The PDK used here is ASAP7 with modified .lib files: the timing, capacitance and power values were changed, while the .lef, .gds and wire RC files are unchanged. All results below are for the modified .lib, and differ from what the original PDK gives.

--- src/rtl/fib_arb_pkg.sv ---
`default_nettype none
// ============================================================================
// Module      : fib_arb_pkg
// Description : Shared types and round-robin pick helper for fib_arbiter.
// Revision    : 1.0 - initial release
// ============================================================================
package fib_arb_pkg;

  typedef enum logic [1:0] {
    IDLE  = 2'd0,
    ISSUE = 2'd1,
    WAIT  = 2'd2,
    RESP  = 2'd3
  } state_t;

  localparam int c_max_req = 32;
  localparam int c_idx_w   = 5;

  typedef struct packed {
    logic               found;
    logic [c_idx_w-1:0] idx;
  } pick_t;

  // Request vector is zero-padded to c_max_req, so wrapping at c_max_req
  // yields the same order as wrapping at the real requester count.
  function automatic pick_t rr_pick(input logic [c_max_req-1:0] req,
                                    input logic [c_idx_w-1:0]   ptr);
    pick_t              r;
    logic [c_idx_w-1:0] idx;
    r = '0;
    for (int i = 0; i < c_max_req; i++) begin
      idx = ptr + c_idx_w'(i);
      if (!r.found && req[idx]) begin
        r.found = 1'b1;
        r.idx   = idx;
      end
    end
    return r;
  endfunction

endpackage
`default_nettype wire

--- src/rtl/fib_arbiter_rr_arbiter.sv ---
`default_nettype none
// ============================================================================
// Module      : rr_arbiter
// Description : Combinational round-robin pick with a registered pointer.
// Revision    : 1.0 - initial release
// ============================================================================
module rr_arbiter
  import fib_arb_pkg::*;
#(
  parameter int NUM_REQ = 4
) (
  input  logic                       clk,
  input  logic                       rst,
  input  logic [NUM_REQ-1:0]         i_req,
  input  logic                       i_advance,
  input  logic [$clog2(NUM_REQ)-1:0] i_last_id,
  output logic                       o_found,
  output logic [$clog2(NUM_REQ)-1:0] o_idx
);

  localparam int c_idw = $clog2(NUM_REQ);

  logic [c_idw-1:0] r_ptr;
  pick_t            w_pick;

  assign w_pick  = rr_pick(c_max_req'(i_req), c_idx_w'(r_ptr));
  assign o_found = w_pick.found;
  assign o_idx   = c_idw'(w_pick.idx);

  // Pointer moves to the requester after the one just served, wrapping at NUM_REQ.
  always_ff @(posedge clk or negedge rst) begin
    if (!rst) begin
      r_ptr <= '0;
    end else if (i_advance) begin
      if (i_last_id == c_idw'(NUM_REQ - 1)) r_ptr <= '0;
      else                                   r_ptr <= i_last_id + c_idw'(1);
    end
  end

endmodule
`default_nettype wire

--- src/rtl/fib_arbiter.sv ---
`default_nettype none
// ============================================================================
// Module      : fib_arbiter
// Description : Round-robin sharing of one fib core among NUM_REQ requesters,
//               with a watchdog that abandons runs that never complete.
// Revision    : 1.0 - initial release
// ============================================================================
module fib_arbiter
  import fib_arb_pkg::*;
#(
  parameter int NUM_REQ      = 4,
  parameter int INPUT_WIDTH  = 6,
  parameter int OUTPUT_WIDTH = 32,
  parameter int TIMEOUT      = 4095
) (
  input  logic                           clk,
  input  logic                           rst,
  input  logic [NUM_REQ-1:0]             req_valid,
  input  logic [NUM_REQ*INPUT_WIDTH-1:0] req_n,
  output logic [NUM_REQ-1:0]             req_ready,
  output logic                           resp_valid,
  output logic [$clog2(NUM_REQ)-1:0]     resp_id,
  output logic [OUTPUT_WIDTH-1:0]        resp_result,
  output logic                           resp_overflow,
  output logic                           resp_timeout,
  output logic                           busy,
  output logic                           core_go,
  output logic [INPUT_WIDTH-1:0]         core_n,
  input  logic [OUTPUT_WIDTH-1:0]        core_result,
  input  logic                           core_overflow,
  input  logic                           core_done
);

  localparam int               c_idw       = $clog2(NUM_REQ);
  localparam int               c_wdw       = $clog2(TIMEOUT + 1);
  localparam logic [c_wdw-1:0] c_wdog_last = c_wdw'(TIMEOUT - 1);

  state_t                  r_state;
  logic [NUM_REQ-1:0]      r_req_ready;
  logic                    r_resp_valid;
  logic [c_idw-1:0]        r_resp_id;
  logic [OUTPUT_WIDTH-1:0] r_resp_result;
  logic                    r_resp_overflow;
  logic                    r_resp_timeout;
  logic                    r_busy;
  logic                    r_core_go;
  logic [INPUT_WIDTH-1:0]  r_core_n;
  logic [c_idw-1:0]        r_gnt;
  logic [c_wdw-1:0]        r_wdog;

  logic                    w_found;
  logic [c_idw-1:0]        w_idx;
  logic                    w_advance;
  logic [INPUT_WIDTH-1:0]  w_req_n [NUM_REQ];

  for (genvar gi = 0; gi < NUM_REQ; gi++) begin : g_unpack
    assign w_req_n[gi] = req_n[gi*INPUT_WIDTH +: INPUT_WIDTH];
  end

  assign w_advance = (r_state == RESP);

  rr_arbiter #(
    .NUM_REQ (NUM_REQ)
  ) u_rr (
    .clk       (clk),
    .rst       (rst),
    .i_req     (req_valid),
    .i_advance (w_advance),
    .i_last_id (r_gnt),
    .o_found   (w_found),
    .o_idx     (w_idx)
  );

  always_ff @(posedge clk or negedge rst) begin
    if (!rst) begin
      r_state         <= IDLE;
      r_req_ready     <= '0;
      r_resp_valid    <= 1'b0;
      r_resp_id       <= '0;
      r_resp_result   <= '0;
      r_resp_overflow <= 1'b0;
      r_resp_timeout  <= 1'b0;
      r_busy          <= 1'b0;
      r_core_go       <= 1'b0;
      r_core_n        <= '0;
      r_gnt           <= '0;
      r_wdog          <= '0;
    end else begin
      r_req_ready  <= '0;
      r_core_go    <= 1'b0;
      r_resp_valid <= 1'b0;
      case (r_state)
        IDLE: begin
          if (w_found) begin
            r_req_ready <= NUM_REQ'(1) << w_idx;
            r_gnt       <= w_idx;
            r_core_n    <= w_req_n[w_idx];
            r_core_go   <= 1'b1;
            r_busy      <= 1'b1;
            r_state     <= ISSUE;
          end
        end
        ISSUE: begin
          r_wdog  <= '0;
          r_state <= WAIT;
        end
        WAIT: begin
          if (core_done) begin
            r_resp_valid    <= 1'b1;
            r_resp_id       <= r_gnt;
            r_resp_result   <= core_result;
            r_resp_overflow <= core_overflow;
            r_resp_timeout  <= 1'b0;
            r_state         <= RESP;
          end else if (r_wdog == c_wdog_last) begin
            // TIMEOUT-th WAIT cycle without done: abandon the run
            r_resp_valid    <= 1'b1;
            r_resp_id       <= r_gnt;
            r_resp_result   <= '0;
            r_resp_overflow <= 1'b0;
            r_resp_timeout  <= 1'b1;
            r_state         <= RESP;
          end else begin
            r_wdog <= r_wdog + c_wdw'(1);
          end
        end
        RESP: begin
          r_busy  <= 1'b0;
          r_state <= IDLE;
        end
        default: r_state <= IDLE;
      endcase
    end
  end

  assign req_ready     = r_req_ready;
  assign resp_valid    = r_resp_valid;
  assign resp_id       = r_resp_id;
  assign resp_result   = r_resp_result;
  assign resp_overflow = r_resp_overflow;
  assign resp_timeout  = r_resp_timeout;
  assign busy          = r_busy;
  assign core_go       = r_core_go;
  assign core_n        = r_core_n;

endmodule
`default_nettype wire

--- config.mk ---
export PLATFORM = asap7
export DESIGN_NAME = fib_arbiter
export DESIGN_NICKNAME = d
export VERILOG_FILES = /design/src/rtl/fib_arb_pkg.sv /design/src/rtl/fib_arbiter_rr_arbiter.sv /design/src/rtl/fib_arbiter.sv
export SDC_FILE = /design/constraint.sdc
export NUM_CORES = 1
export LEC_CHECK = 0
export BUFFER_PORTS_ARGS = -buffer_cell BUFx2_ASAP7_75t_R
export CORE_MARGIN = 1
export CORE_UTILIZATION = 40
export CORNER = WC
export CTS_BUF_LIST = BUFx4_ASAP7_75t_R BUFx8_ASAP7_75t_R BUFx16f_ASAP7_75t_R
export DETAILED_ROUTE_END_ITERATION = 8
export GPL_TIMING_DRIVEN = 0
export PLACE_DENSITY = 0.65
export SETUP_SLACK_MARGIN = 40.0
export SLEW_MARGIN = 25
export SYNTH_ARGS = -nofsm -noshare
export SYNTH_HDL_FRONTEND = slang
export SYNTH_SLANG_ARGS = --single-unit
export WC_NLDM_LIB_FILES = /design/modified/asap7sc7p5t_AO_RVT_SS_nldm_211120.lib /design/modified/asap7sc7p5t_INVBUF_RVT_SS_nldm_220122.lib /design/modified/asap7sc7p5t_OA_RVT_SS_nldm_211120.lib /design/modified/asap7sc7p5t_SIMPLE_RVT_SS_nldm_211120.lib /design/modified/asap7sc7p5t_SEQ_RVT_SS_nldm_220123.lib
--- constraint.sdc ---
# times in ps, capacitances in fF
create_clock -name clk -period 440 [get_ports clk]
set_clock_uncertainty 5 [all_clocks]
set_input_delay 88 -clock clk [delete_from_list [all_inputs] [get_ports clk]]
set_output_delay 88 -clock clk [all_outputs]
set_load 5 [all_outputs]
--- asap7_excerpts/config.mk ---
# From asap7/config.mk (excerpt)
# The design's config.mk overrides what is set with ?=.
export DONT_USE_CELLS          = *x1p*_ASAP7* *xp*_ASAP7*
export DONT_USE_CELLS          += SDF* ICG*
export IO_PLACER_H             ?= M4
export IO_PLACER_V             ?= M5
export MIN_ROUTING_LAYER       ?= M2
export MIN_CLK_ROUTING_LAYER   ?= M4
export MAX_ROUTING_LAYER       ?= M7
--- asap7_excerpts/tech.lef ---
# From asap7/lef/asap7_tech_1x_201209.lef (excerpt)
LAYER M2
  TYPE ROUTING ;
  DIRECTION HORIZONTAL ;
  WIDTH 0.018 ;
  PITCH 0.045 0.036 ;
END M2
LAYER M3
  TYPE ROUTING ;
  DIRECTION VERTICAL ;
  PITCH 0.036 ;
  WIDTH 0.018 ;
END M3
LAYER M4
  TYPE ROUTING ;
  DIRECTION HORIZONTAL ;
  PITCH 0.048 ;
  WIDTH 0.024 ;
END M4
LAYER M5
  TYPE ROUTING ;
  DIRECTION VERTICAL ;
  PITCH 0.048 ;
  WIDTH 0.024 ;
END M5
LAYER M6
  TYPE ROUTING ;
  DIRECTION HORIZONTAL ;
  PITCH 0.064 ;
  WIDTH 0.032 ;
END M6
LAYER M7
  TYPE ROUTING ;
  DIRECTION VERTICAL ;
  PITCH 0.064 ;
  WIDTH 0.032 ;
  TYPE ROUTING ;
  DIRECTION VERTICAL ;
END M7
# From asap7/lef/asap7sc7p5t_28_R_1x_220121a.lef (excerpt)
SITE asap7sc7p5t
  CLASS CORE ;
  SIZE 0.054 BY 0.270 ;
END asap7sc7p5t
--- asap7_excerpts/setRC.tcl ---
# From asap7/setRC.tcl (excerpt)
# kohm/um and fF/um, for estimates until the routed wires are extracted.
set_layer_rc -layer M2 -resistance 4.62311E-02 -capacitance 1.84542E-01
set_layer_rc -layer M3 -resistance 3.63251E-02 -capacitance 1.53955E-01
set_layer_rc -layer M4 -resistance 2.03083E-02 -capacitance 1.89434E-01
set_layer_rc -layer M5 -resistance 1.93005E-02 -capacitance 1.71593E-01
set_layer_rc -layer M6 -resistance 1.18619E-02 -capacitance 1.76146E-01
set_layer_rc -layer M7 -resistance 1.25311E-02 -capacitance 1.47030E-01
set_wire_rc -signal -resistance 3.23151E-02 -capacitance 1.73323E-01
set_wire_rc -clock -resistance 5.13971E-02 -capacitance 1.44549E-01
--- asap7_excerpts/modified/cells.lib ---
/* modified .lib (not the original values) */
/* An excerpt, not the whole library; the values are the modified ones that the flow read. Cells:
   for some kinds of gate, the type with the most total area after synthesis (run 1). It also covers
   part of the worst setup path after synthesis (run 1). Some of that path's arcs have their delay
   table, with only the index points near the path's slews and loads. Of an arc's conditions, only
   those that set its delay on the path are kept. Further tables are examples, with their first few
   index points only. Units and nominal conditions, the same in each file, are given once. Other
   cells, attributes and tables are omitted. */
/* /design/modified/asap7sc7p5t_AO_RVT_SS_nldm_211120.lib (modified) */
library (asap7sc7p5t_AO_RVT_SS_nldm_211120) {
  delay_model : table_lookup;
  capacitive_load_unit (1,ff);
  leakage_power_unit : "1pW";
  time_unit : "1ps";
  voltage_unit : "1V";
  nom_voltage : 0.63;
  lu_table_template (delay_template_7x7_x1) {
    variable_1 : input_net_transition;
    variable_2 : total_output_net_capacitance;
  }
  power_lut_template (power_template_7x7_x1) {
    variable_1 : input_transition_time;
    variable_2 : total_output_net_capacitance;
  }
  cell (AO21x1_ASAP7_75t_R) {
    area : 0.08748;
    pin (Y) {
      direction : output;
      function : "(A1 * A2) + (B)";
      timing () {
        related_pin : "B";
        timing_sense : positive_unate;
        timing_type : combinational;
        when : "(!A1 * A2)";
        cell_fall (delay_template_7x7_x1) {
          index_1 ("5, 10");
          index_2 ("0.72, 1.44");
          values ( \
            "18.4634, 21.1978", \
            "19.2083, 21.9351" \
          );
        }
      }
    }
    pin (A1) {
      direction : input;
      capacitance : 0.463055;
      rise_capacitance : 0.463055;
      fall_capacitance : 0.456354;
    }
    pin (A2) {
      direction : input;
      capacitance : 0.475427;
      rise_capacitance : 0.475213;
      fall_capacitance : 0.475427;
    }
    pin (B) {
      direction : input;
      capacitance : 0.476227;
      rise_capacitance : 0.472807;
      fall_capacitance : 0.476227;
    }
  }
  cell (AO32x1_ASAP7_75t_R) {
    area : 0.11664;
    leakage_power () {
      value : 1218.02;
    }
    pin (Y) {
      direction : output;
      function : "(A1 * A2 * A3) + (B1 * B2)";
      internal_power () {
        related_pin : "B2";
        when : "(!A1 * !A2 * !A3 * B1)";
        rise_power (power_template_7x7_x1) {
          index_1 ("5, 10");
          index_2 ("0.72, 1.44, 2.88");
          values ( \
            "0.106341, 0.109622, 0.112873", \
            "0.104528, 0.107946, 0.111223" \
          );
        }
      }
    }
    pin (A1) {
      direction : input;
      capacitance : 0.42028;
      rise_capacitance : 0.417695;
      fall_capacitance : 0.42028;
    }
    pin (A2) {
      direction : input;
      capacitance : 0.344569;
      rise_capacitance : 0.344569;
      fall_capacitance : 0.342155;
    }
    pin (A3) {
      direction : input;
      capacitance : 0.388039;
      rise_capacitance : 0.388039;
      fall_capacitance : 0.384601;
    }
    pin (B1) {
      direction : input;
      capacitance : 0.373853;
      rise_capacitance : 0.373853;
      fall_capacitance : 0.373641;
    }
    pin (B2) {
      direction : input;
      capacitance : 0.335785;
      rise_capacitance : 0.335785;
      fall_capacitance : 0.332014;
    }
  }
}
/* /design/modified/asap7sc7p5t_INVBUF_RVT_SS_nldm_220122.lib (modified) */
library (asap7sc7p5t_INVBUF_RVT_SS_nldm_211120) {
  lu_table_template (delay_template_7x7_x1) {
    variable_1 : input_net_transition;
    variable_2 : total_output_net_capacitance;
  }
  power_lut_template (power_template_7x7_x1) {
    variable_1 : input_transition_time;
    variable_2 : total_output_net_capacitance;
  }
  cell (BUFx2_ASAP7_75t_R) {
    area : 0.0729;
    leakage_power () {
      value : 792.078;
    }
    pin (Y) {
      direction : output;
      function : "A";
      internal_power () {
        related_pin : "A";
        rise_power (power_template_7x7_x1) {
          index_1 ("5, 10");
          index_2 ("1.44, 2.88");
          values ( \
            "0.154735, 0.161783", \
            "0.152596, 0.159408" \
          );
        }
      }
    }
    pin (A) {
      direction : input;
      capacitance : 0.541955;
      rise_capacitance : 0.541955;
      fall_capacitance : 0.541821;
    }
  }
  cell (BUFx6f_ASAP7_75t_R) {
    area : 0.1458;
    pin (Y) {
      direction : output;
      function : "A";
      timing () {
        related_pin : "A";
        timing_sense : positive_unate;
        timing_type : combinational;
        cell_fall (delay_template_7x7_x1) {
          index_1 ("10, 20, 40");
          index_2 ("2.88, 5.76, 11.52");
          values ( \
            "23.5523, 26.6381, 31.8309", \
            "26.7916, 29.939, 35.1894", \
            "33.1906, 36.3595, 41.5823" \
          );
        }
      }
    }
    pin (A) {
      direction : input;
      capacitance : 1.19759;
      rise_capacitance : 1.19759;
      fall_capacitance : 1.19628;
    }
  }
  cell (INVx1_ASAP7_75t_R) {
    area : 0.04374;
    leakage_power () {
      value : 410.152;
    }
    pin (Y) {
      direction : output;
      function : "!A";
      timing () {
        related_pin : "A";
        timing_sense : negative_unate;
        timing_type : combinational;
        cell_rise (delay_template_7x7_x1) {
          index_1 ("5, 10");
          index_2 ("0.72, 1.44, 2.88");
          values ( \
            "6.16034, 9.06645, 14.8048", \
            "7.25741, 10.1836, 15.9285" \
          );
        }
      }
    }
    pin (A) {
      direction : input;
      capacitance : 0.4688;
      rise_capacitance : 0.4688;
      fall_capacitance : 0.468271;
    }
  }
}
/* /design/modified/asap7sc7p5t_OA_RVT_SS_nldm_211120.lib (modified) */
library (asap7sc7p5t_OA_RVT_SS_nldm_211120) {
  lu_table_template (delay_template_7x7_x1) {
    variable_1 : input_net_transition;
    variable_2 : total_output_net_capacitance;
  }
  cell (OA211x2_ASAP7_75t_R) {
    area : 0.11664;
    leakage_power () {
      value : 1414.17;
    }
    pin (Y) {
      direction : output;
      function : "(A1 * B * C) + (A2 * B * C)";
      timing () {
        related_pin : "B";
        timing_sense : positive_unate;
        timing_type : combinational;
        when : "(A1 * A2 * C)";
        cell_fall (delay_template_7x7_x1) {
          index_1 ("5, 10");
          index_2 ("1.44, 2.88");
          values ( \
            "46.8811, 52.4062", \
            "48.3883, 53.9288" \
          );
        }
      }
    }
    pin (A1) {
      direction : input;
      capacitance : 0.371065;
      rise_capacitance : 0.369044;
      fall_capacitance : 0.371065;
    }
    pin (A2) {
      direction : input;
      capacitance : 0.39475;
      rise_capacitance : 0.39475;
      fall_capacitance : 0.394381;
    }
    pin (B) {
      direction : input;
      capacitance : 0.299252;
      rise_capacitance : 0.299252;
      fall_capacitance : 0.295147;
    }
    pin (C) {
      direction : input;
      capacitance : 0.307628;
      rise_capacitance : 0.307628;
      fall_capacitance : 0.301981;
    }
  }
}
/* /design/modified/asap7sc7p5t_SIMPLE_RVT_SS_nldm_211120.lib (modified) */
library (asap7sc7p5t_SIMPLE_RVT_SS_nldm_211120) {
  lu_table_template (delay_template_7x7_x1) {
    variable_1 : input_net_transition;
    variable_2 : total_output_net_capacitance;
  }
  cell (AND2x2_ASAP7_75t_R) {
    area : 0.08748;
    leakage_power () {
      value : 1196.98;
    }
    pin (Y) {
      direction : output;
      function : "(A * B)";
    }
    pin (A) {
      direction : input;
      capacitance : 0.447496;
      rise_capacitance : 0.447496;
      fall_capacitance : 0.437154;
    }
    pin (B) {
      direction : input;
      capacitance : 0.490388;
      rise_capacitance : 0.489888;
      fall_capacitance : 0.490388;
    }
  }
  cell (AND2x4_ASAP7_75t_R) {
    area : 0.1458;
    pin (Y) {
      direction : output;
      function : "(A * B)";
      timing () {
        related_pin : "B";
        timing_sense : positive_unate;
        timing_type : combinational;
        cell_fall (delay_template_7x7_x1) {
          index_1 ("10, 20, 40");
          index_2 ("2.88, 5.76");
          values ( \
            "19.5975, 22.7507", \
            "22.0452, 25.1882", \
            "26.8568, 29.9163" \
          );
        }
      }
    }
    pin (A) {
      direction : input;
      capacitance : 0.952813;
      rise_capacitance : 0.952813;
      fall_capacitance : 0.933266;
    }
    pin (B) {
      direction : input;
      capacitance : 0.914873;
      rise_capacitance : 0.914334;
      fall_capacitance : 0.914873;
    }
  }
  cell (NAND2x1_ASAP7_75t_R) {
    area : 0.08748;
    leakage_power () {
      value : 418.159;
    }
    pin (Y) {
      direction : output;
      function : "(!A) + (!B)";
      timing () {
        related_pin : "A";
        timing_sense : negative_unate;
        timing_type : combinational;
        cell_rise (delay_template_7x7_x1) {
          index_1 ("5, 10, 20");
          index_2 ("0.72, 1.44, 2.88");
          values ( \
            "11.775, 15.5087, 22.8188", \
            "13.0684, 16.8342, 24.1746", \
            "15.8513, 19.5942, 26.9349" \
          );
        }
      }
    }
    pin (A) {
      direction : input;
      capacitance : 0.712172;
      rise_capacitance : 0.712172;
      fall_capacitance : 0.687163;
    }
    pin (B) {
      direction : input;
      capacitance : 0.711822;
      rise_capacitance : 0.711751;
      fall_capacitance : 0.711822;
    }
  }
  cell (NOR2x1_ASAP7_75t_R) {
    area : 0.08748;
    leakage_power () {
      value : 649.214;
    }
    pin (Y) {
      direction : output;
      function : "(!A * !B)";
      timing () {
        related_pin : "A";
        timing_sense : negative_unate;
        timing_type : combinational;
        cell_rise (delay_template_7x7_x1) {
          index_1 ("5, 10");
          index_2 ("0.72, 1.44, 2.88");
          values ( \
            "10.8769, 14.5039, 21.6789", \
            "12.1499, 15.8039, 23.0084" \
          );
        }
      }
    }
    pin (A) {
      direction : input;
      capacitance : 0.968411;
      rise_capacitance : 0.940485;
      fall_capacitance : 0.968411;
    }
    pin (B) {
      direction : input;
      capacitance : 0.984324;
      rise_capacitance : 0.984324;
      fall_capacitance : 0.982549;
    }
  }
  cell (OR3x1_ASAP7_75t_R) {
    area : 0.08748;
    leakage_power () {
      value : 600.87;
    }
    pin (Y) {
      direction : output;
      function : "(A) + (B) + (C)";
      timing () {
        related_pin : "B";
        timing_sense : positive_unate;
        timing_type : combinational;
        cell_fall (delay_template_7x7_x1) {
          index_1 ("5, 10");
          index_2 ("0.72, 1.44, 2.88");
          values ( \
            "28.8372, 32.5871, 38.7261", \
            "29.592, 33.3418, 39.4777" \
          );
        }
      }
    }
    pin (A) {
      direction : input;
      capacitance : 0.560163;
      rise_capacitance : 0.560163;
      fall_capacitance : 0.559408;
    }
    pin (B) {
      direction : input;
      capacitance : 0.521121;
      rise_capacitance : 0.514395;
      fall_capacitance : 0.521121;
    }
    pin (C) {
      direction : input;
      capacitance : 0.521652;
      rise_capacitance : 0.51254;
      fall_capacitance : 0.521652;
    }
  }
  cell (TIEHIx1_ASAP7_75t_R) {
    area : 0.04374;
    leakage_power () {
      value : 0.767394;
    }
    pin (H) {
      direction : output;
      function : "1";
    }
  }
  cell (XOR2x2_ASAP7_75t_R) {
    area : 0.16038;
    leakage_power () {
      value : 1612.85;
    }
    pin (Y) {
      direction : output;
      function : "(A * !B) + (!A * B)";
      timing () {
        related_pin : "A";
        timing_sense : positive_unate;
        timing_type : combinational;
        when : "!B";
        cell_rise (delay_template_7x7_x1) {
          index_1 ("5, 10, 20");
          index_2 ("1.44, 2.88, 5.76");
          values ( \
            "25.9173, 30.7077, 38.9615", \
            "27.0601, 31.8402, 40.0882", \
            "29.0287, 33.8087, 42.0434" \
          );
        }
      }
    }
    pin (A) {
      direction : input;
      capacitance : 0.720167;
      rise_capacitance : 0.665981;
      fall_capacitance : 0.720167;
    }
    pin (B) {
      direction : input;
      capacitance : 0.765983;
      rise_capacitance : 0.765983;
      fall_capacitance : 0.759179;
    }
  }
}
/* /design/modified/asap7sc7p5t_SEQ_RVT_SS_nldm_220123.lib (modified) */
library (asap7sc7p5t_SEQ_RVT_SS_nldm_220123) {
  lu_table_template (delay_template_7x7) {
    variable_1 : input_net_transition;
    variable_2 : total_output_net_capacitance;
  }
  power_lut_template (passive_power_template_7x1) {
    variable_1 : input_transition_time;
  }
  cell (DFFASRHQNx1_ASAP7_75t_R) {
    area : 0.37908;
    leakage_power () {
      value : 2202.41;
    }
    pin (QN) {
      direction : output;
      function : "IQN";
      timing () {
        related_pin : "CLK";
        timing_sense : non_unate;
        timing_type : rising_edge;
        cell_fall (delay_template_7x7) {
          index_1 ("5, 10, 20");
          index_2 ("0.72, 1.44, 2.88");
          values ( \
            "69.097, 77.1406, 89.3488", \
            "70.6726, 78.7344, 90.945", \
            "73.8559, 81.8975, 94.1124" \
          );
        }
      }
    }
    pin (CLK) {
      direction : input;
      capacitance : 0.425302;
      rise_capacitance : 0.425302;
      fall_capacitance : 0.424728;
      internal_power () {
        when : "(!D * !RESETN * !SETN * !QN)";
        rise_power (passive_power_template_7x1) {
          index_1 ("5, 10");
          values ( \
            "0.222881, 0.221231" \
          );
        }
      }
    }
    pin (D) {
      direction : input;
      capacitance : 0.517255;
      rise_capacitance : 0.517255;
      fall_capacitance : 0.511259;
    }
    pin (RESETN) {
      direction : input;
      capacitance : 0.689944;
      rise_capacitance : 0.689944;
      fall_capacitance : 0.687045;
    }
    pin (SETN) {
      direction : input;
      capacitance : 1.00588;
      rise_capacitance : 1.00588;
      fall_capacitance : 1.00538;
    }
    ff (IQN,IQNN) {
      clear : "!SETN";
      clocked_on : "CLK";
      next_state : "!D";
      preset : "!RESETN";
    }
  }
}
# results with the modified .lib
### Yosys cells after proc, flatten, opt, wreduce, memory -nomap -nowiden

Cells that the tools add are included.

* eq/ne operators: 9
* order comparisons: 33
* mux-type cells: 124
* add/subtract/negate cells: 33
* bitwise gates (word level): 1
* reduce and logical (&&, ||, !) cells: 71
* shifts and indexed selects: 1

Operator list (number)
* 6-bit two-way mux: 34
* 5-bit by 6-bit less-than comparator with 1-bit output (second input constant): 31
* 1-bit binary-select mux with 5-bit select: 31
* 32-bit two-way mux: 2
* 1-bit two-way mux: 42
* 2-bit by 4-bit adder with 5-bit output (second input constant): 8
* 2-bit by 5-bit adder with 5-bit output (second input constant): 8
* 1-bit logical AND: 31
* 1-bit zero test: 31
* 12-bit two-way mux: 2
* 12-bit case mux with 2 select lines: 1
* 3-bit by 4-bit adder with 5-bit output (second input constant): 4
* 2-bit by 3-bit adder with 4-bit output (second input constant): 4
* 12-bit by 1-bit adder with 12-bit output (second input constant): 1
* 6-bit binary-select mux with 2-bit select: 1
* 12-bit equality test (second input constant): 1
* 2-bit two-way mux: 6
* 3-bit by 3-bit adder with 4-bit output (second input constant): 2
* 4-bit two-way mux: 2
* 2-bit case mux with 4 select lines: 1
* 2-bit AND reduction: 4
* 2-bit by 2-bit adder with 3-bit output (second input constant): 2
* 2-bit equality test (second input constant): 3
* 2-bit by 6-bit less-than comparator with 1-bit output (second input constant): 1
* 16 further kinds: 19

* logic and storage cells: 285
* output and inout port bits: 49
* flip-flop bits (word level): 67
* bits of input ports: 64

### Depth between registers and ports, before layout

Gate-level depths: netlist (run 1).

* depth in word-level cells: 100
* depth in mapped cells: 8
* depth with buffers taken out: 6

### Modules after synthesis

Synthesis (run 1) repeated with hierarchy kept, for this count alone.

* cell total of the unflattened synthesis: 366
* area, all modules: 50.214 um^2

By module, submodules not included
* fib_arbiter: instances 1, cells an instance 342, seq. area each 24.640 um^2, area an instance 47.327 um^2
* rr_arbiter: instances 1, cells an instance 24, seq. area each 0.758 um^2, area an instance 2.887 um^2

### Worst setup path after synthesis (run 1)

Ideal clock, no wire load.

* path type: reg-to-reg
* start: register u_rr.r_ptr[1]
* end: register r_core_n[3], in the netlist core_n[3]
* period minus slack after synthesis: 330.1 ps
* slack: 109.9 ps
* library setup time: 8.9 ps
* buffers on the path: 2
* stages on the path, launching flop included: 9
* data arrival time: 316.1 ps
* cells stage by stage: DFFASRHQNx1 AND2x2 AO21x1 AO221x2 BUFx12f AND2x4 OR3x1 OA211x2 BUFx6f

* word-level cells in the longest chain between the ends: 100
* elaborated cells on any way between the ends: 194
* those cells by class: 31 x add/sub; 99 x mux; 1 x bitwise; 63 x reduce/logical

Ends and longest elaborated chain
* from (decl): line fib_arbiter_rr_arbiter.sv:23 `logic [c_idw-1:0] r_ptr;`
* from (signal assigned): line fib_arbiter_rr_arbiter.sv:36 `else r_ptr <= i_last_id + c_idw'(1);`
* parallel branches: the longest is 95 deep, another holds 2-bit by 1-bit adder with 3-bit output
* 6-bit two-way mux (*): line fib_arb_pkg.sv:33 `if (!r.found && req[idx]) begin`
* 2-bit inverter with 3-bit output (implied by the code): line fib_arbiter.sv:97 `r_core_n <= w_req_n[w_idx];`
* 6-bit binary-select mux with 2-bit select: line fib_arbiter.sv:97
* 6-bit two-way mux (implied by the code) (2 in series): line fib_arbiter.sv:97
* to (signal assigned): line fib_arbiter.sv:97
* to (decl): line fib_arbiter.sv:47 `logic [INPUT_WIDTH-1:0] r_core_n;`

Mark *: on every way between the ends. The select of a mux whose other input is x is not followed.
A chain may end at the register's enable or synchronous reset.

### Final worst setup path (run 1)

* start: register r_wdog[4]
* end: register r_resp_result[10], in the netlist resp_result[10]

* word-level cells in the longest chain between the ends: 3

Ends and longest elaborated chain
* from (decl): line fib_arbiter.sv:49 `logic [c_wdw-1:0] r_wdog;`
* from (signal assigned): line fib_arbiter.sv:124 `r_wdog <= r_wdog + c_wdw'(1);`
* 12-bit equality test: line fib_arbiter.sv:115 `end else if (r_wdog == c_wdog_last) begin`
* 2-bit nonzero test (no line)
* 2-bit AND reduction (no line)
* to (signal assigned): line fib_arbiter.sv:111 `r_resp_result <= core_result;`
* to (decl): line fib_arbiter.sv:42 `logic [OUTPUT_WIDTH-1:0] r_resp_result;`

No other way between the ends.

### Cells and area after synthesis (run 1), for the excerpt's cell types

Instances and area
* DFFASRHQNx1: number 67, total area 25.398 um^2
* AO32x1: number 34, total area 3.966 um^2
* BUFx2: number 53, total area 3.864 um^2
* INVx1: number 62, total area 2.712 um^2
* AO21x1: number 22, total area 1.925 um^2
* AND2x2: number 20, total area 1.750 um^2
* NAND2x1: number 15, total area 1.312 um^2
* OA211x2: number 10, total area 1.166 um^2
* OR3x1: number 13, total area 1.137 um^2
* NOR2x1: number 7, total area 0.612 um^2
* AND2x4: number 3, total area 0.437 um^2
* XOR2x2: number 2, total area 0.321 um^2
* BUFx6f: number 2, total area 0.292 um^2
* TIEHIx1: number 1, total area 0.044 um^2
* other types (19): number 45, total area 5.147 um^2
* all cells: number 356, total area 50.082 um^2

### Cell delays on the worst setup path before layout (run 1)

Ideal clock, no wire load.

* path type: reg-to-reg
* launch clock arrival: 0.0 ps

Arcs
* DFFASRHQNx1: timing arc CLK->QN, edges rise->fall, input slew 0.0 ps, output load 2.51 fF, cell delay 84.6 ps, output arrival 84.6 ps
* AND2x2: timing arc A->Y, edges fall->fall, input slew 48.3 ps, output load 0.48 fF, cell delay 28.3 ps, output arrival 113.0 ps
* AO21x1: timing arc B->Y, edges fall->fall, input slew 8.0 ps, output load 1.18 fF, cell delay 20.6 ps, output arrival 133.6 ps
* AO221x2: timing arc B1->Y, edges fall->fall, input slew 11.6 ps, output load 4.29 fF, cell delay 38.1 ps, output arrival 171.7 ps
* BUFx12f: timing arc A->Y, edges fall->fall, input slew 22.5 ps, output load 6.24 fF, cell delay 28.1 ps, output arrival 199.8 ps
* AND2x4: timing arc B->Y, edges fall->fall, input slew 12.4 ps, output load 0.52 fF, cell delay 17.6 ps, output arrival 217.4 ps
* OR3x1: timing arc B->Y, edges fall->fall, input slew 6.4 ps, output load 0.30 fF, cell delay 26.8 ps, output arrival 244.3 ps
* OA211x2: timing arc B->Y, edges fall->fall, input slew 10.0 ps, output load 1.20 fF, cell delay 47.4 ps, output arrival 291.7 ps
* BUFx6f: timing arc A->Y, edges fall->fall, input slew 20.7 ps, output load 0.51 fF, cell delay 24.4 ps, output arrival 316.1 ps

* data arrival time: 316.1 ps
* data required time: 426.1 ps
* slack: 109.9 ps

# results with the modified .lib
==> results of run 1 <==
[cell type report]
class	instances	area share, %
flip-flops and latches	67	38.67
plain buffers	62	7.614
clock inverters	5	0.4218
inverters	63	4.218
multi-input cells	163	25.68
tie cells	67	4.462
clock buffers	11	1.931
well taps	82	3.640
repair buffers	114	13.36
[metrics by stage]
stage / worst slack, ps / hold slack, ps / utilization [%]
floorplan: 109.9 / 55.89 / -
global placement: 59.97 / 58.79 / 51.59
detailed placement: 58.53 / 59.02 / 52.08
CTS: 80.24 / 8.902 / 53.34
global route: 63.87 / 4.971 / 53.34
finish: 82.41 / 10.13 / 53.34
[layer usage]
metal  global-route usage [%]  up-vias  part of all wire, %
M6                          0        0                    0
M1                          -     1460                    -
M2                      15.05     1993                   36
M7                          0        -                    0
M3                      13.81      206                   48
M5                      4.194        0                  8.6
M4                      2.576       97                  7.1
[worst reg2reg max path, stage by stage, from the launching register on]
cell	delay [ps]
DFFASRHQNx1_ASAP7_75t_R	100
OR4x1_ASAP7_75t_R	43
NOR2x1_ASAP7_75t_R	25
AO21x2_ASAP7_75t_R	31
NAND2x2_ASAP7_75t_R	26
BUFx2_ASAP7_75t_R	50
AO32x1_ASAP7_75t_R	29
BUFx2_ASAP7_75t_R	23
[flip-flops by register name, summed over array words and instances (netlist names)]
name,cells
r_gnt,2
resp_timeout,1
resp_overflow,1
core_n,6
resp_id,2
r_wdog,12
resp_result,32
resp_valid,1
r_state,2
core_go,1
req_ready,4
busy,1
u_rr.r_ptr,2
[power groups by stage]
stage               registers, W  clock network [W]  logic (W)
floorplan               0.000246                  0   0.000363
global placement        0.000250                  0   0.000455
detailed placement      0.000250                  0   0.000459
CTS                     0.000246          0.0000973   0.000461
global route            0.000249           0.000102   0.000478
finish                  0.000246          0.0000954   0.000457
[cells in the final DEF (no fill, tap or decap), types with 2 or more instances in the layout]
cell type	n
BUFx3_ASAP7_75t_R	4
OR4x1_ASAP7_75t_R	3
BUFx4_ASAP7_75t_R	10
AND2x2_ASAP7_75t_R	20
XOR2x2_ASAP7_75t_R	2
AOI21x1_ASAP7_75t_R	3
BUFx2_ASAP7_75t_R	164
NOR2x1_ASAP7_75t_R	7
OR2x2_ASAP7_75t_R	5
OR3x1_ASAP7_75t_R	13
NAND2x1_ASAP7_75t_R	15
BUFx12f_ASAP7_75t_R	2
INVx1_ASAP7_75t_R	65
TIEHIx1_ASAP7_75t_R	67
OAI22x1_ASAP7_75t_R	2
AO32x1_ASAP7_75t_R	34
DFFASRHQNx1_ASAP7_75t_R	67
OA211x2_ASAP7_75t_R	10
OAI21x1_ASAP7_75t_R	3
AO21x1_ASAP7_75t_R	22
AND2x4_ASAP7_75t_R	3
OA21x2_ASAP7_75t_R	5
INVx3_ASAP7_75t_R	2
AND3x1_ASAP7_75t_R	8
BUFx8_ASAP7_75t_R	2
BUFx4f_ASAP7_75t_R	2
BUFx6f_ASAP7_75t_R	2
[synthesized netlist by cell type, drive strengths merged (7+ instances only)]
cell	number	area (um^2)
OR3	13	1.137
AND2	23	2.187
NOR2	7	0.6124
BUF	62	5.001
OA211	10	1.166
NAND2	16	1.458
AO21	23	2.027
AO32	34	3.966
INV	63	2.770
AND3	8	0.6998
DFFASRHQN	67	25.40
[worst paths after layout]
| check | startpoint | endpoint | slack (ps) | depth (start not counted) |
|---|---|---|---|---|
| max | r_wdog[4]$_DFFE_PN0P_ | resp_result[10]$_DFFE_PN0P_ | 82 | 7 |
| min | rst | resp_result[27]$_DFFE_PN0P_ | 10 | 1 |
| max reg2reg | r_wdog[4]$_DFFE_PN0P_ | resp_result[10]$_DFFE_PN0P_ | 82 | 7 |
| min reg2reg | resp_id[0]$_DFFE_PN0P_ | resp_id[0]$_DFFE_PN0P_ | 58 | 1 |
| max in group asynchronous | rst | core_n[4]$_DFFE_PN0P_ | 338 | 2 |
| min in group clk | core_result[6] | resp_result[6]$_DFFE_PN0P_ | 42 | 3 |
[logic make-up (layout without fill, tap and decap cells)]
| group | count (synthesis) | after routing |
|---|---|---|
| compound gates | 84 | 84 |
| simple gates | 77 | 77 |
| other cells | 1 | 67 |
| xor+xnor | 2 | 2 |
| flops | 67 | 67 |
| buf+inv | 125 | 255 |
==> flow_metrics.tcl, run 1 <==
set metrics [dict create \
    vdd.ir_drop.worst_v 0.005672 \
    power.switching_w 0.0002905 \
    synth_seq_area_share_pct 50.71 \
    vias_in_the_first_global_route 3648 \
    tritoncts "done" \
    grt_setup_unrepaired "false" \
    globalRoute.totalOverflow 0 \
    drt.antenna.violating_nets 0 \
    combinationalPowerShare_pct 57.2 \
    critical_path.slowest_cell "DFFASRHQNx1_ASAP7_75t_R" \
    grt_first_pass_wirelength_mm 1.635 \
    synth_adder_area_share_pct 0 \
    area_used_by_multi_input_combinational_logic_um2 16.87 \
    ant_diodes 0 \
    timing.final.hold_violations 0 \
    maxSlewHeadroom_pct 71.51 \
    detailroute.wirelength.m4_um 72 \
    pin_count_of_the_biggest_net_entering_global_routing 32 \
    run_status "complete, no violations" \
    cpLargestDelayFamily "flip-flops" \
    internal_power_w 0.0005071 \
    first_iter_violations 60 \
    post_route_m2_wirelength_um 367 \
    setup_total_negative_slack_ps 0 \
    groute.usage.overall_pct 7.179 \
    root_buffer "BUFx4_ASAP7_75t_R" \
    regArea_um2 25.40 \
    detail_route.wirelength_mm 1.008 \
    place.port_buffers 112 \
    cts-htree-levels 3 \
    crit_path_end_kind "flop" \
    critical_path_data_arrival_time_ps 408 \
    cp-start-kind "flop" \
    core_um2 123.1 \
    period_needed_ps 357.6 \
    path_buf_inv 2 \
    final_design_area_no_fill_um2 65.68 \
    synth_compound_gate_area_share_pct 18.57 \
    place_congestion 0.5299 \
    finalSetupViolations 0 \
    numClockSinks 67 \
    nets_finish 611 \
    initial_utilization_pct 40.67 \
    totalPowerFinal_w 0.0007980 \
    clock_latency_ps 83 \
    synth_to_layout_area_growth_pct 31.15 \
    die_extent_in_y_um 13.19 \
    largest_family_of_logic_cells_by_synthesized_area "compound AO/OA/AOI/OAI gates" \
    fill_cells 689 \
    routed_wire_length_on_m3_um 481 \
    route.vias.total 3756 \
    powerDensity_nw_per_um2 12150 \
    cp_slowest_stage_delay_ps 100 \
    synth-warning-count 1 \
    post_synthesis_xor_xnor_area_fraction_pct 0.6405 \
    cts-root-to-sink-buffers 2 \
    detail_route.first_pass.iterations 4 \
    placed_cells_incl_taps 618 \
    timing.critical_path.cells "OR4x1 > NOR2x1 > AO21x2 > NAND2x2 > BUFx2 > AO32x1 > BUFx2" \
    crit_required_ps 491 \
    synth_flop_type "DFFASRHQNx1_ASAP7_75t_R" \
    power.sequential.fraction_pct 30.8 \
    post_route_cells_drive_above_1_share_pct 43.30 \
    netlist-cell-type-count 33 \
    detail_route.wl_per_cell_um 1.590 \
    die-width_um 13.19 \
    max_cap_violations 0 \
    dp_wirelength_um 782.1 \
    switching_share_pct 36.41 \
    leakagePower_nw 322.1 \
    critPathKind "reg -> reg" \
    ioPinCount 113 \
    tightestPinTransition_ps 91.17 \
    rows 41 \
    synthCells 356 \
    worstPathMaxFanout 10 \
    postCtsSetupBuffers 0 \
    fmax_ghz 2.796 \
    route.detailed.vias_per_inst 5.924 \
    holdBufCountCts 0 \
    pwr-share-clk_pct 12.0 \
    post_cts_resized 0 \
    synth_async_sr_flop_share_pct 100.0 \
    numCtsBuffers 9 \
    post_synth_instance_area_um2 50.08 \
    final-instance-count-excl-fill 634 \
    cts.clk_slew.worst_paths_ps 29 \
    holdCritPathClass "in -> async" \
    detailed_place.area_um2 64.14 \
    drcViolationCount 0 \
    timing.critical_path.mode_cell "BUFx2_ASAP7_75t_R" \
    simple_gate_portion_of_the_synthesized_area_pct 14.47 \
    synth_area_per_cell_um2 0.1407 \
    synth-seq-cells 67 \
    count_of_final_max_slew_check_failures 0 \
    floorplan.die_area_um2 174.0 \
    final.period_utilization_pct 81.27 \
]
(Power assumes the default switching activity.)
==> run 2, diff against run 1 <==
--- a/config.mk
+++ b/config.mk
@@ -5,6 +5,7 @@
 export SDC_FILE = /design/constraint.sdc
 export NUM_CORES = 1
 export LEC_CHECK = 0
+export ABC_AREA = 1
 export BUFFER_PORTS_ARGS = -buffer_cell BUFx2_ASAP7_75t_R
 export CORE_MARGIN = 1
 export CORE_UTILIZATION = 40
@@ -12,7 +13,7 @@
 export CTS_BUF_LIST = BUFx4_ASAP7_75t_R BUFx8_ASAP7_75t_R BUFx16f_ASAP7_75t_R
 export DETAILED_ROUTE_END_ITERATION = 8
 export GPL_TIMING_DRIVEN = 0
-export PLACE_DENSITY = 0.65
+export PLACE_DENSITY = 0.67
 export SETUP_SLACK_MARGIN = 40.0
 export SLEW_MARGIN = 25
 export SYNTH_ARGS = -nofsm -noshare
==> constraint.sdc (replaced) <==
# times in ps, capacitances in fF
create_clock -name clk -period 310 [get_ports clk]
set_clock_uncertainty 5 [all_clocks]
set_input_delay 62 -clock clk [delete_from_list [all_inputs] [get_ports clk]]
set_output_delay 62 -clock clk [all_outputs]
set_load 5 [all_outputs]
# results with the modified .lib
==> run 2 against run 1 <==
Net effect: the run now ends with negative setup slack unresolved; critical path depth increased by 6; die area increased by 6.2%; via count increased by 17%; sequential share of layout area shrank 8.7 points; wire length is 21% higher; power is 110% higher; largest cell class unchanged; largest power group unchanged.
==> flow_metrics.tcl, run 2 <==
set metrics [dict create \
    run_status "finished, violations left" \
    failed_checks "negative setup slack" \
    vdd.ir_drop.worst_v 0.008074 \
    synth-seq-cells 67 \
    routed_wire_length_on_m3_um 589 \
    powerDensity_nw_per_um2 19460 \
    initial_utilization_pct 41.00 \
    drcViolationCount 0 \
    post_route_m2_wirelength_um 428 \
    globalRoute.totalOverflow 0 \
    cts.clk_slew.worst_paths_ps 31 \
    max_cap_violations 0 \
    final.period_utilization_pct 119.8 \
    synth_to_layout_area_growth_pct 57.61 \
    cts-htree-levels 3 \
    routed.top_layer "M5" \
    die_extent_in_y_um 13.59 \
    reg2reg_slack_ps -61 \
    synth_seq_area_share_pct 47.27 \
    grt_setup_unrepaired "true" \
    crit_required_ps 363 \
    numClockSinks 67 \
    final-instance-count-excl-fill 774 \
    worst_r2r_startpoint "u_rr.r_ptr[0]$_DFFE_PN0P_" \
    tightestPinTransition_ps 63.96 \
    detail_route.first_pass.iterations 4 \
    rr_endpoint "core_n[3]$_DFFE_PN0P_" \
    fmax_ghz 2.693 \
    finalWorstSetupSlack_ps -61.29 \
    synth_flop_type "DFFASRHQNx1_ASAP7_75t_R" \
    area_used_by_multi_input_combinational_logic_um2 23.33 \
    synth_area_per_cell_um2 0.1364 \
    synth_area_leader_cell "DFFASRHQNx1_ASAP7_75t_R" \
    largest_register_ffs 32 \
    synth_top_cell_area_share_pct 47.27 \
    ant_diodes 0 \
    drt.antenna.violating_nets 0 \
    post_synth_instance_area_um2 53.73 \
    route.detailed.vias_per_inst 5.663 \
    groute.usage.overall_pct 7.800 \
    synth_area_leaders "DFFASRHQNx1_ASAP7_75t_R 47%, AOI21x1_ASAP7_75t_R 10%, INVx1_ASAP7_75t_R 9.0%, AO22x1_ASAP7_75t_R 8.8%, NAND2x1_ASAP7_75t_R 4.4%" \
    pin_count_of_the_biggest_net_entering_global_routing 33 \
    die-width_um 13.59 \
    cts-root-to-sink-buffers 2 \
    tritoncts "done" \
    period_needed_ps 371.3 \
    grt_first_pass_wirelength_mm 1.867 \
    vias_in_the_first_global_route 4045 \
    numCtsBuffers 9 \
    totalPowerFinal_w 0.001648 \
    critical_path_data_arrival_time_ps 424 \
    regArea_um2 25.40 \
    fill_cells 623 \
    dp_wirelength_um 830.2 \
    worstPathMaxFanout 7 \
    r2r_cells 13 \
    netlist-cell-type-count 27 \
    post-synth-top-count-cell "INVx1_ASAP7_75t_R" \
    critPathKind "reg -> reg" \
    worstSetupEndpoint "core_n[3]$_DFFE_PN0P_" \
    leakagePower_nw 490.1 \
    place_congestion 0.5343 \
    detail_route.wl_per_cell_um 1.570 \
    placed_cells_incl_taps 658 \
    final_cell_mix "142 x BUFx2_ASAP7_75t_R, 102 x INVx1_ASAP7_75t_R, 67 x DFFASRHQNx1_ASAP7_75t_R, 67 x TIEHIx1_ASAP7_75t_R, 64 x BUFx6f_ASAP7_75t_R" \
    critical_path_origin "u_rr.r_ptr[0]$_DFFE_PN0P_" \
    timing.final.hold_violations 0 \
    nets_finish 749 \
    synth_async_sr_flop_share_pct 100.0 \
    holdCritPathClass "in -> reg" \
    rows 42 \
    detailroute.wirelength.m4_um 138 \
    mostFrequentLayoutCell "BUFx2_ASAP7_75t_R" \
    first_iter_violations 53 \
    clock_latency_ps 83 \
    place.port_buffers 112 \
    detail_route.wirelength_mm 1.215 \
    finalSetupViolations 21 \
    post_route_cells_drive_above_1_share_pct 48.26 \
    maxSlewHeadroom_pct 80.01 \
    ioPinCount 113 \
    synth-warning-count 1 \
    floorplan.die_area_um2 184.7 \
    core_um2 131.0 \
    crit_path_end_kind "flop" \
    cp-start-kind "flop" \
    route.vias.total 4383 \
    synth.top_cells.by_count "110 x INVx1_ASAP7_75t_R, 67 x DFFASRHQNx1_ASAP7_75t_R, 48 x AOI21x1_ASAP7_75t_R" \
    root_buffer "BUFx4_ASAP7_75t_R" \
    count_of_final_max_slew_check_failures 0 \
    synthCells 394 \
]
run 2: worst min path at each step:
stage | startpoint | cells past startpoint | end
after floorplan | rst | 0 | busy$_DFFE_PN0P_
after global placement | r_wdog[2]$_DFFE_PN0P_ | 1 | r_wdog[2]$_DFFE_PN0P_
after detailed placement | r_wdog[2]$_DFFE_PN0P_ | 1 | r_wdog[2]$_DFFE_PN0P_
after CTS | req_n[5] | 5 | core_n[5]$_DFFE_PN0P_
after global routing | req_n[5] | 5 | core_n[5]$_DFFE_PN0P_
final | req_n[5] | 5 | core_n[5]$_DFFE_PN0P_
run 2: repair_timing:
| action | in CTS | in global routing |
|---|---|---|
| setup buffers | 24 | 30 |
| pin swaps | 48 | 44 |
| gates cloned | 5 | 2 |
| hold buffers | 39 | 0 |
| gates resized for setup | 177 | 30 |
| hold endpoints to repair | 42 | 0 |
| setup endpoints to repair | 107 | 112 |
run 2: worst max-delay path, stage by stage, from the launching register on:
cell and delay (ps):
DFFASRHQNx1_ASAP7_75t_R 92, BUFx6f_ASAP7_75t_R 40, NAND2x2_ASAP7_75t_R 15, NAND2x2_ASAP7_75t_R 13, AOI21x1_ASAP7_75t_R 16, AOI21x1_ASAP7_75t_R 21, NAND3x2_ASAP7_75t_R 22, NOR2x2_ASAP7_75t_R 17
AOI21x1_ASAP7_75t_R 23, BUFx3_ASAP7_75t_R 34, NAND2x1_ASAP7_75t_R 12, AOI21x1_ASAP7_75t_R 11, NOR2x1_ASAP7_75t_R 12, AOI21x1_ASAP7_75t_R 10
run 2: area by class of cell:
| cell class | count | share of cell area (%) |
|---|---|---|
| Buffer | 16 | 2.824 |
| Clock buffer | 12 | 1.705 |
| Clock inverter | 4 | 0.3960 |
| Inverter | 113 | 6.198 |
| Multi-Input combinational cell | 197 | 27.55 |
| Sequential cell | 67 | 29.99 |
| Tap cell | 84 | 2.893 |
| Tie cell | 67 | 3.461 |
| Timing Repair Buffer | 213 | 24.88 |
| Timing Repair inverter | 1 | 0.1033 |
run 2: stage by stage:
step	area [um^2]	TNS (ps)	utilization (%)	hold slack [ps]	setup slack [ps]
3_5_place_dp	68.53	-932.6	52.29	59.09	-72.99
5_1_grt	84.68	-1152	64.62	4.555	-77.37
4_1_cts	80.82	-871.7	61.67	5.896	-67.85
2_1_floorplan	57.24	-507.2	-	32.71	-47.23
3_3_place_gp	67.86	-904.1	51.78	58.79	-71.48
6_report	84.68	-801.3	64.62	8.091	-61.29
run 2: report_power, final:
part	total (W)	leakage (nW)	switching, W	internal (W)
Sequential	0.000347	81.8	0.0000286	0.000319
Combinational	0.00115	395	0.000540	0.000610
Clock	0.000150	13.5	0.0000695	0.0000803
Total	0.00165	490	0.000639	0.00101
run 2: cell families after synthesis:
family | synth area share [%]
buf+inv | 11.97
compound gates | 24.69
simple gates | 14.79
flops | 47.27
xor+xnor | 1.194
other cells | 0.08141
run 2: routing by layer:
metal	vias to the layer above	GRT usage, %
M6	0	0
M2	2325	17.07
M3	255	15.05
M1	1746	-
M5	0	3.514
M4	57	2.835
M7	-	0
==> run 3, diff against run 2 <==
--- a/config.mk
+++ b/config.mk
@@ -14,6 +14,7 @@
 export DETAILED_ROUTE_END_ITERATION = 8
 export GPL_TIMING_DRIVEN = 0
 export PLACE_DENSITY = 0.67
+export RECOVER_POWER = 50
 export SETUP_SLACK_MARGIN = 40.0
 export SLEW_MARGIN = 25
 export SYNTH_ARGS = -nofsm -noshare
# results with the modified .lib
==> run 3 against run 2 <==
Net effect: the run still ends with negative setup slack unresolved; register-to-register slack barely moved; largest cell class unchanged; die area did not move; wire length rose by 0.16%; power barely moved; largest power group unchanged.
==> flow_metrics.tcl, run 3 (synthesis gave the netlist of run 2 again) <==
set metrics [dict create \
    tightestPinTransition_ps 196.9 \
    grt_first_pass_wirelength_mm 1.867 \
    cts-root-to-sink-buffers 2 \
    detail_route.wl_per_cell_um 1.572 \
    place.port_buffers 112 \
    critical_path.slowest_cell "DFFASRHQNx1_ASAP7_75t_R" \
    cts.clk_slew.worst_paths_ps 31 \
    vdd.ir_drop.worst_v 0.008075 \
    globalRoute.totalOverflow 0 \
    place_worst_setup_slack_ps -72.99 \
    pin_count_of_the_biggest_net_entering_global_routing 33 \
    critPathKind "reg -> reg" \
    ioPinCount 113 \
    rows 42 \
    timing.critical_path.mode_cell "AOI21x1_ASAP7_75t_R" \
    timing.critical_path.cells "BUFx6f > NAND2x2 > NAND2x2 > AOI21x1 > AOI21x1 > NAND3x2 > NOR2x2 > AOI21x1 > BUFx3 > NAND2x1 > AOI21x1 > NOR2x1 > AOI21x1" \
    critical_path_origin "u_rr.r_ptr[0]$_DFFE_PN0P_" \
    powerDensity_nw_per_um2 19560 \
    r2r_cells 13 \
    nets_finish 749 \
    largest_register_ffs 32 \
    worstSetupEndpoint "core_n[3]$_DFFE_PN0P_" \
    cpLargestDelayFamily "flip-flops" \
    final-instance-count-excl-fill 774 \
    place_congestion 0.5343 \
    count_of_final_max_slew_check_failures 0 \
    clock_latency_ps 83 \
    mostFrequentLayoutCell "BUFx2_ASAP7_75t_R" \
    period_needed_ps 371.7 \
    die-width_um 13.59 \
    crit_required_ps 363 \
    worstPathMaxFanout 7 \
    drcViolationCount 0 \
    cp_slowest_stage_delay_ps 92 \
    groute.usage.overall_pct 7.800 \
    finalWorstSetupSlack_ps -61.74 \
    reg2reg_slack_ps -62 \
    critical_path_data_arrival_time_ps 425 \
    numCtsBuffers 9 \
    post_route_cells_drive_above_1_share_pct 48.26 \
    final_cell_mix "144 x BUFx2_ASAP7_75t_R, 102 x INVx1_ASAP7_75t_R, 67 x DFFASRHQNx1_ASAP7_75t_R, 67 x TIEHIx1_ASAP7_75t_R, 64 x BUFx6f_ASAP7_75t_R" \
    synth_to_layout_area_growth_pct 56.69 \
    fmax_ghz 2.690 \
    dp_wirelength_um 830.2 \
    maxSlewHeadroom_pct 38.46 \
    detail_route.first_pass.iterations 4 \
    failed_checks "negative setup slack" \
    run_status "finished, violations left" \
    placed_cells_incl_taps 658 \
    rr_endpoint "core_n[3]$_DFFE_PN0P_" \
    leakagePower_nw 484.9 \
    ant_diodes 0 \
    crit_path_end_kind "flop" \
    max_cap_violations 0 \
    die_extent_in_y_um 13.59 \
    first_iter_violations 59 \
    initial_utilization_pct 41.00 \
    core_um2 131.0 \
    cts-htree-levels 3 \
    detail_route.wirelength_mm 1.217 \
    timing.final.hold_violations 0 \
    drt.antenna.violating_nets 0 \
    final.period_utilization_pct 119.9 \
    instance_count_on_the_critical_path 13 \
    numClockSinks 67 \
    route.vias.total 4396 \
    postLayoutCoreUtil_pct 64.24 \
    grt_setup_unrepaired "true" \
    route.detailed.vias_per_inst 5.680 \
    finalSetupViolations 21 \
    path_buf_inv 2 \
    holdCritPathClass "in -> reg" \
    root_buffer "BUFx4_ASAP7_75t_R" \
    tritoncts "done" \
    cp-start-kind "flop" \
    fin_hold_ws_ps 8.027 \
    floorplan.die_area_um2 184.7 \
    worst_r2r_startpoint "u_rr.r_ptr[0]$_DFFE_PN0P_" \
    vias_in_the_first_global_route 4045 \
]
## run 3: cell count changes in the layout (fill, tap and decap cells not counted)
cell / change
BUFx16f_ASAP7_75t_R: -2
BUFx2_ASAP7_75t_R: +2
## run 3: layout make-up
class | count | area, um^2
sequential | 67 | 25.40
tie | 67 | 2.931
inverter | 113 | 5.249
clock inverter | 4 | 0.3353
clock buffer | 12 | 1.443
buffer | 16 | 2.391
fill | 626 | 46.86
multi-input combinational | 197 | 23.33
timing repair buffer | 213 | 20.57
tap | 84 | 2.449
timing repair inverter | 1 | 0.08748
## run 3: through the flow
stage	power (W)	TNS (ps)	area, um^2
after floorplan	0.001000	-507.2	57.24
after global placement	0.001155	-904.1	67.86
after detailed placement	0.001163	-932.6	68.53
after CTS	0.001567	-871.7	80.82
after global routing	0.001706	-1152	84.18
final	0.001647	-805.5	84.18
## run 3: where the power goes
part	switching [W]	leakage [nW]	internal [W]
Sequential	0.0000286	81.8	0.000319
Clock	0.0000696	13.5	0.0000803
Combinational	0.000541	390	0.000608
## run 3: how the worst min path moves through the flow
stage / start / endpoint / slack [ps] / cells after the start
after detailed placement: r_wdog[2]$_DFFE_PN0P_ / r_wdog[2]$_DFFE_PN0P_ / 59 / 1
after global routing: req_n[5] / core_n[5]$_DFFE_PN0P_ / 5 / 5
final: req_n[5] / core_n[5]$_DFFE_PN0P_ / 8 / 5
after floorplan: rst / busy$_DFFE_PN0P_ / 33 / 0
after global placement: r_wdog[2]$_DFFE_PN0P_ / r_wdog[2]$_DFFE_PN0P_ / 59 / 1
after CTS: req_n[5] / core_n[5]$_DFFE_PN0P_ / 6 / 5
## run 3: what timing repair did
action,in CTS,in global routing
resized for setup,177,30
endpoints found under the setup margin,107,112
gates cloned,5,2
pin swaps,48,44
setup buffers,24,30
endpoints found under the hold margin,42,0
hold buffers,39,0
## run 3: tightest hold or removal path: cells and delay by family
kind | cells | cell delay, ps
compound gates | 2 | 17
simple gates | 2 | 21
buf+inv | 1 | 21
## run 3: routing by layer
| metal | routed length [um] | track usage (%) | vias up |
|---|---|---|---|
| M1 | - | - | 1746 |
| M2 | 432 | 17.07 | 2338 |
| M3 | 589 | 15.05 | 255 |
| M4 | 137 | 2.835 | 57 |
| M5 | 58 | 3.514 | 0 |
| M6 | 0 | 0 | 0 |
| M7 | 0 | 0 | - |
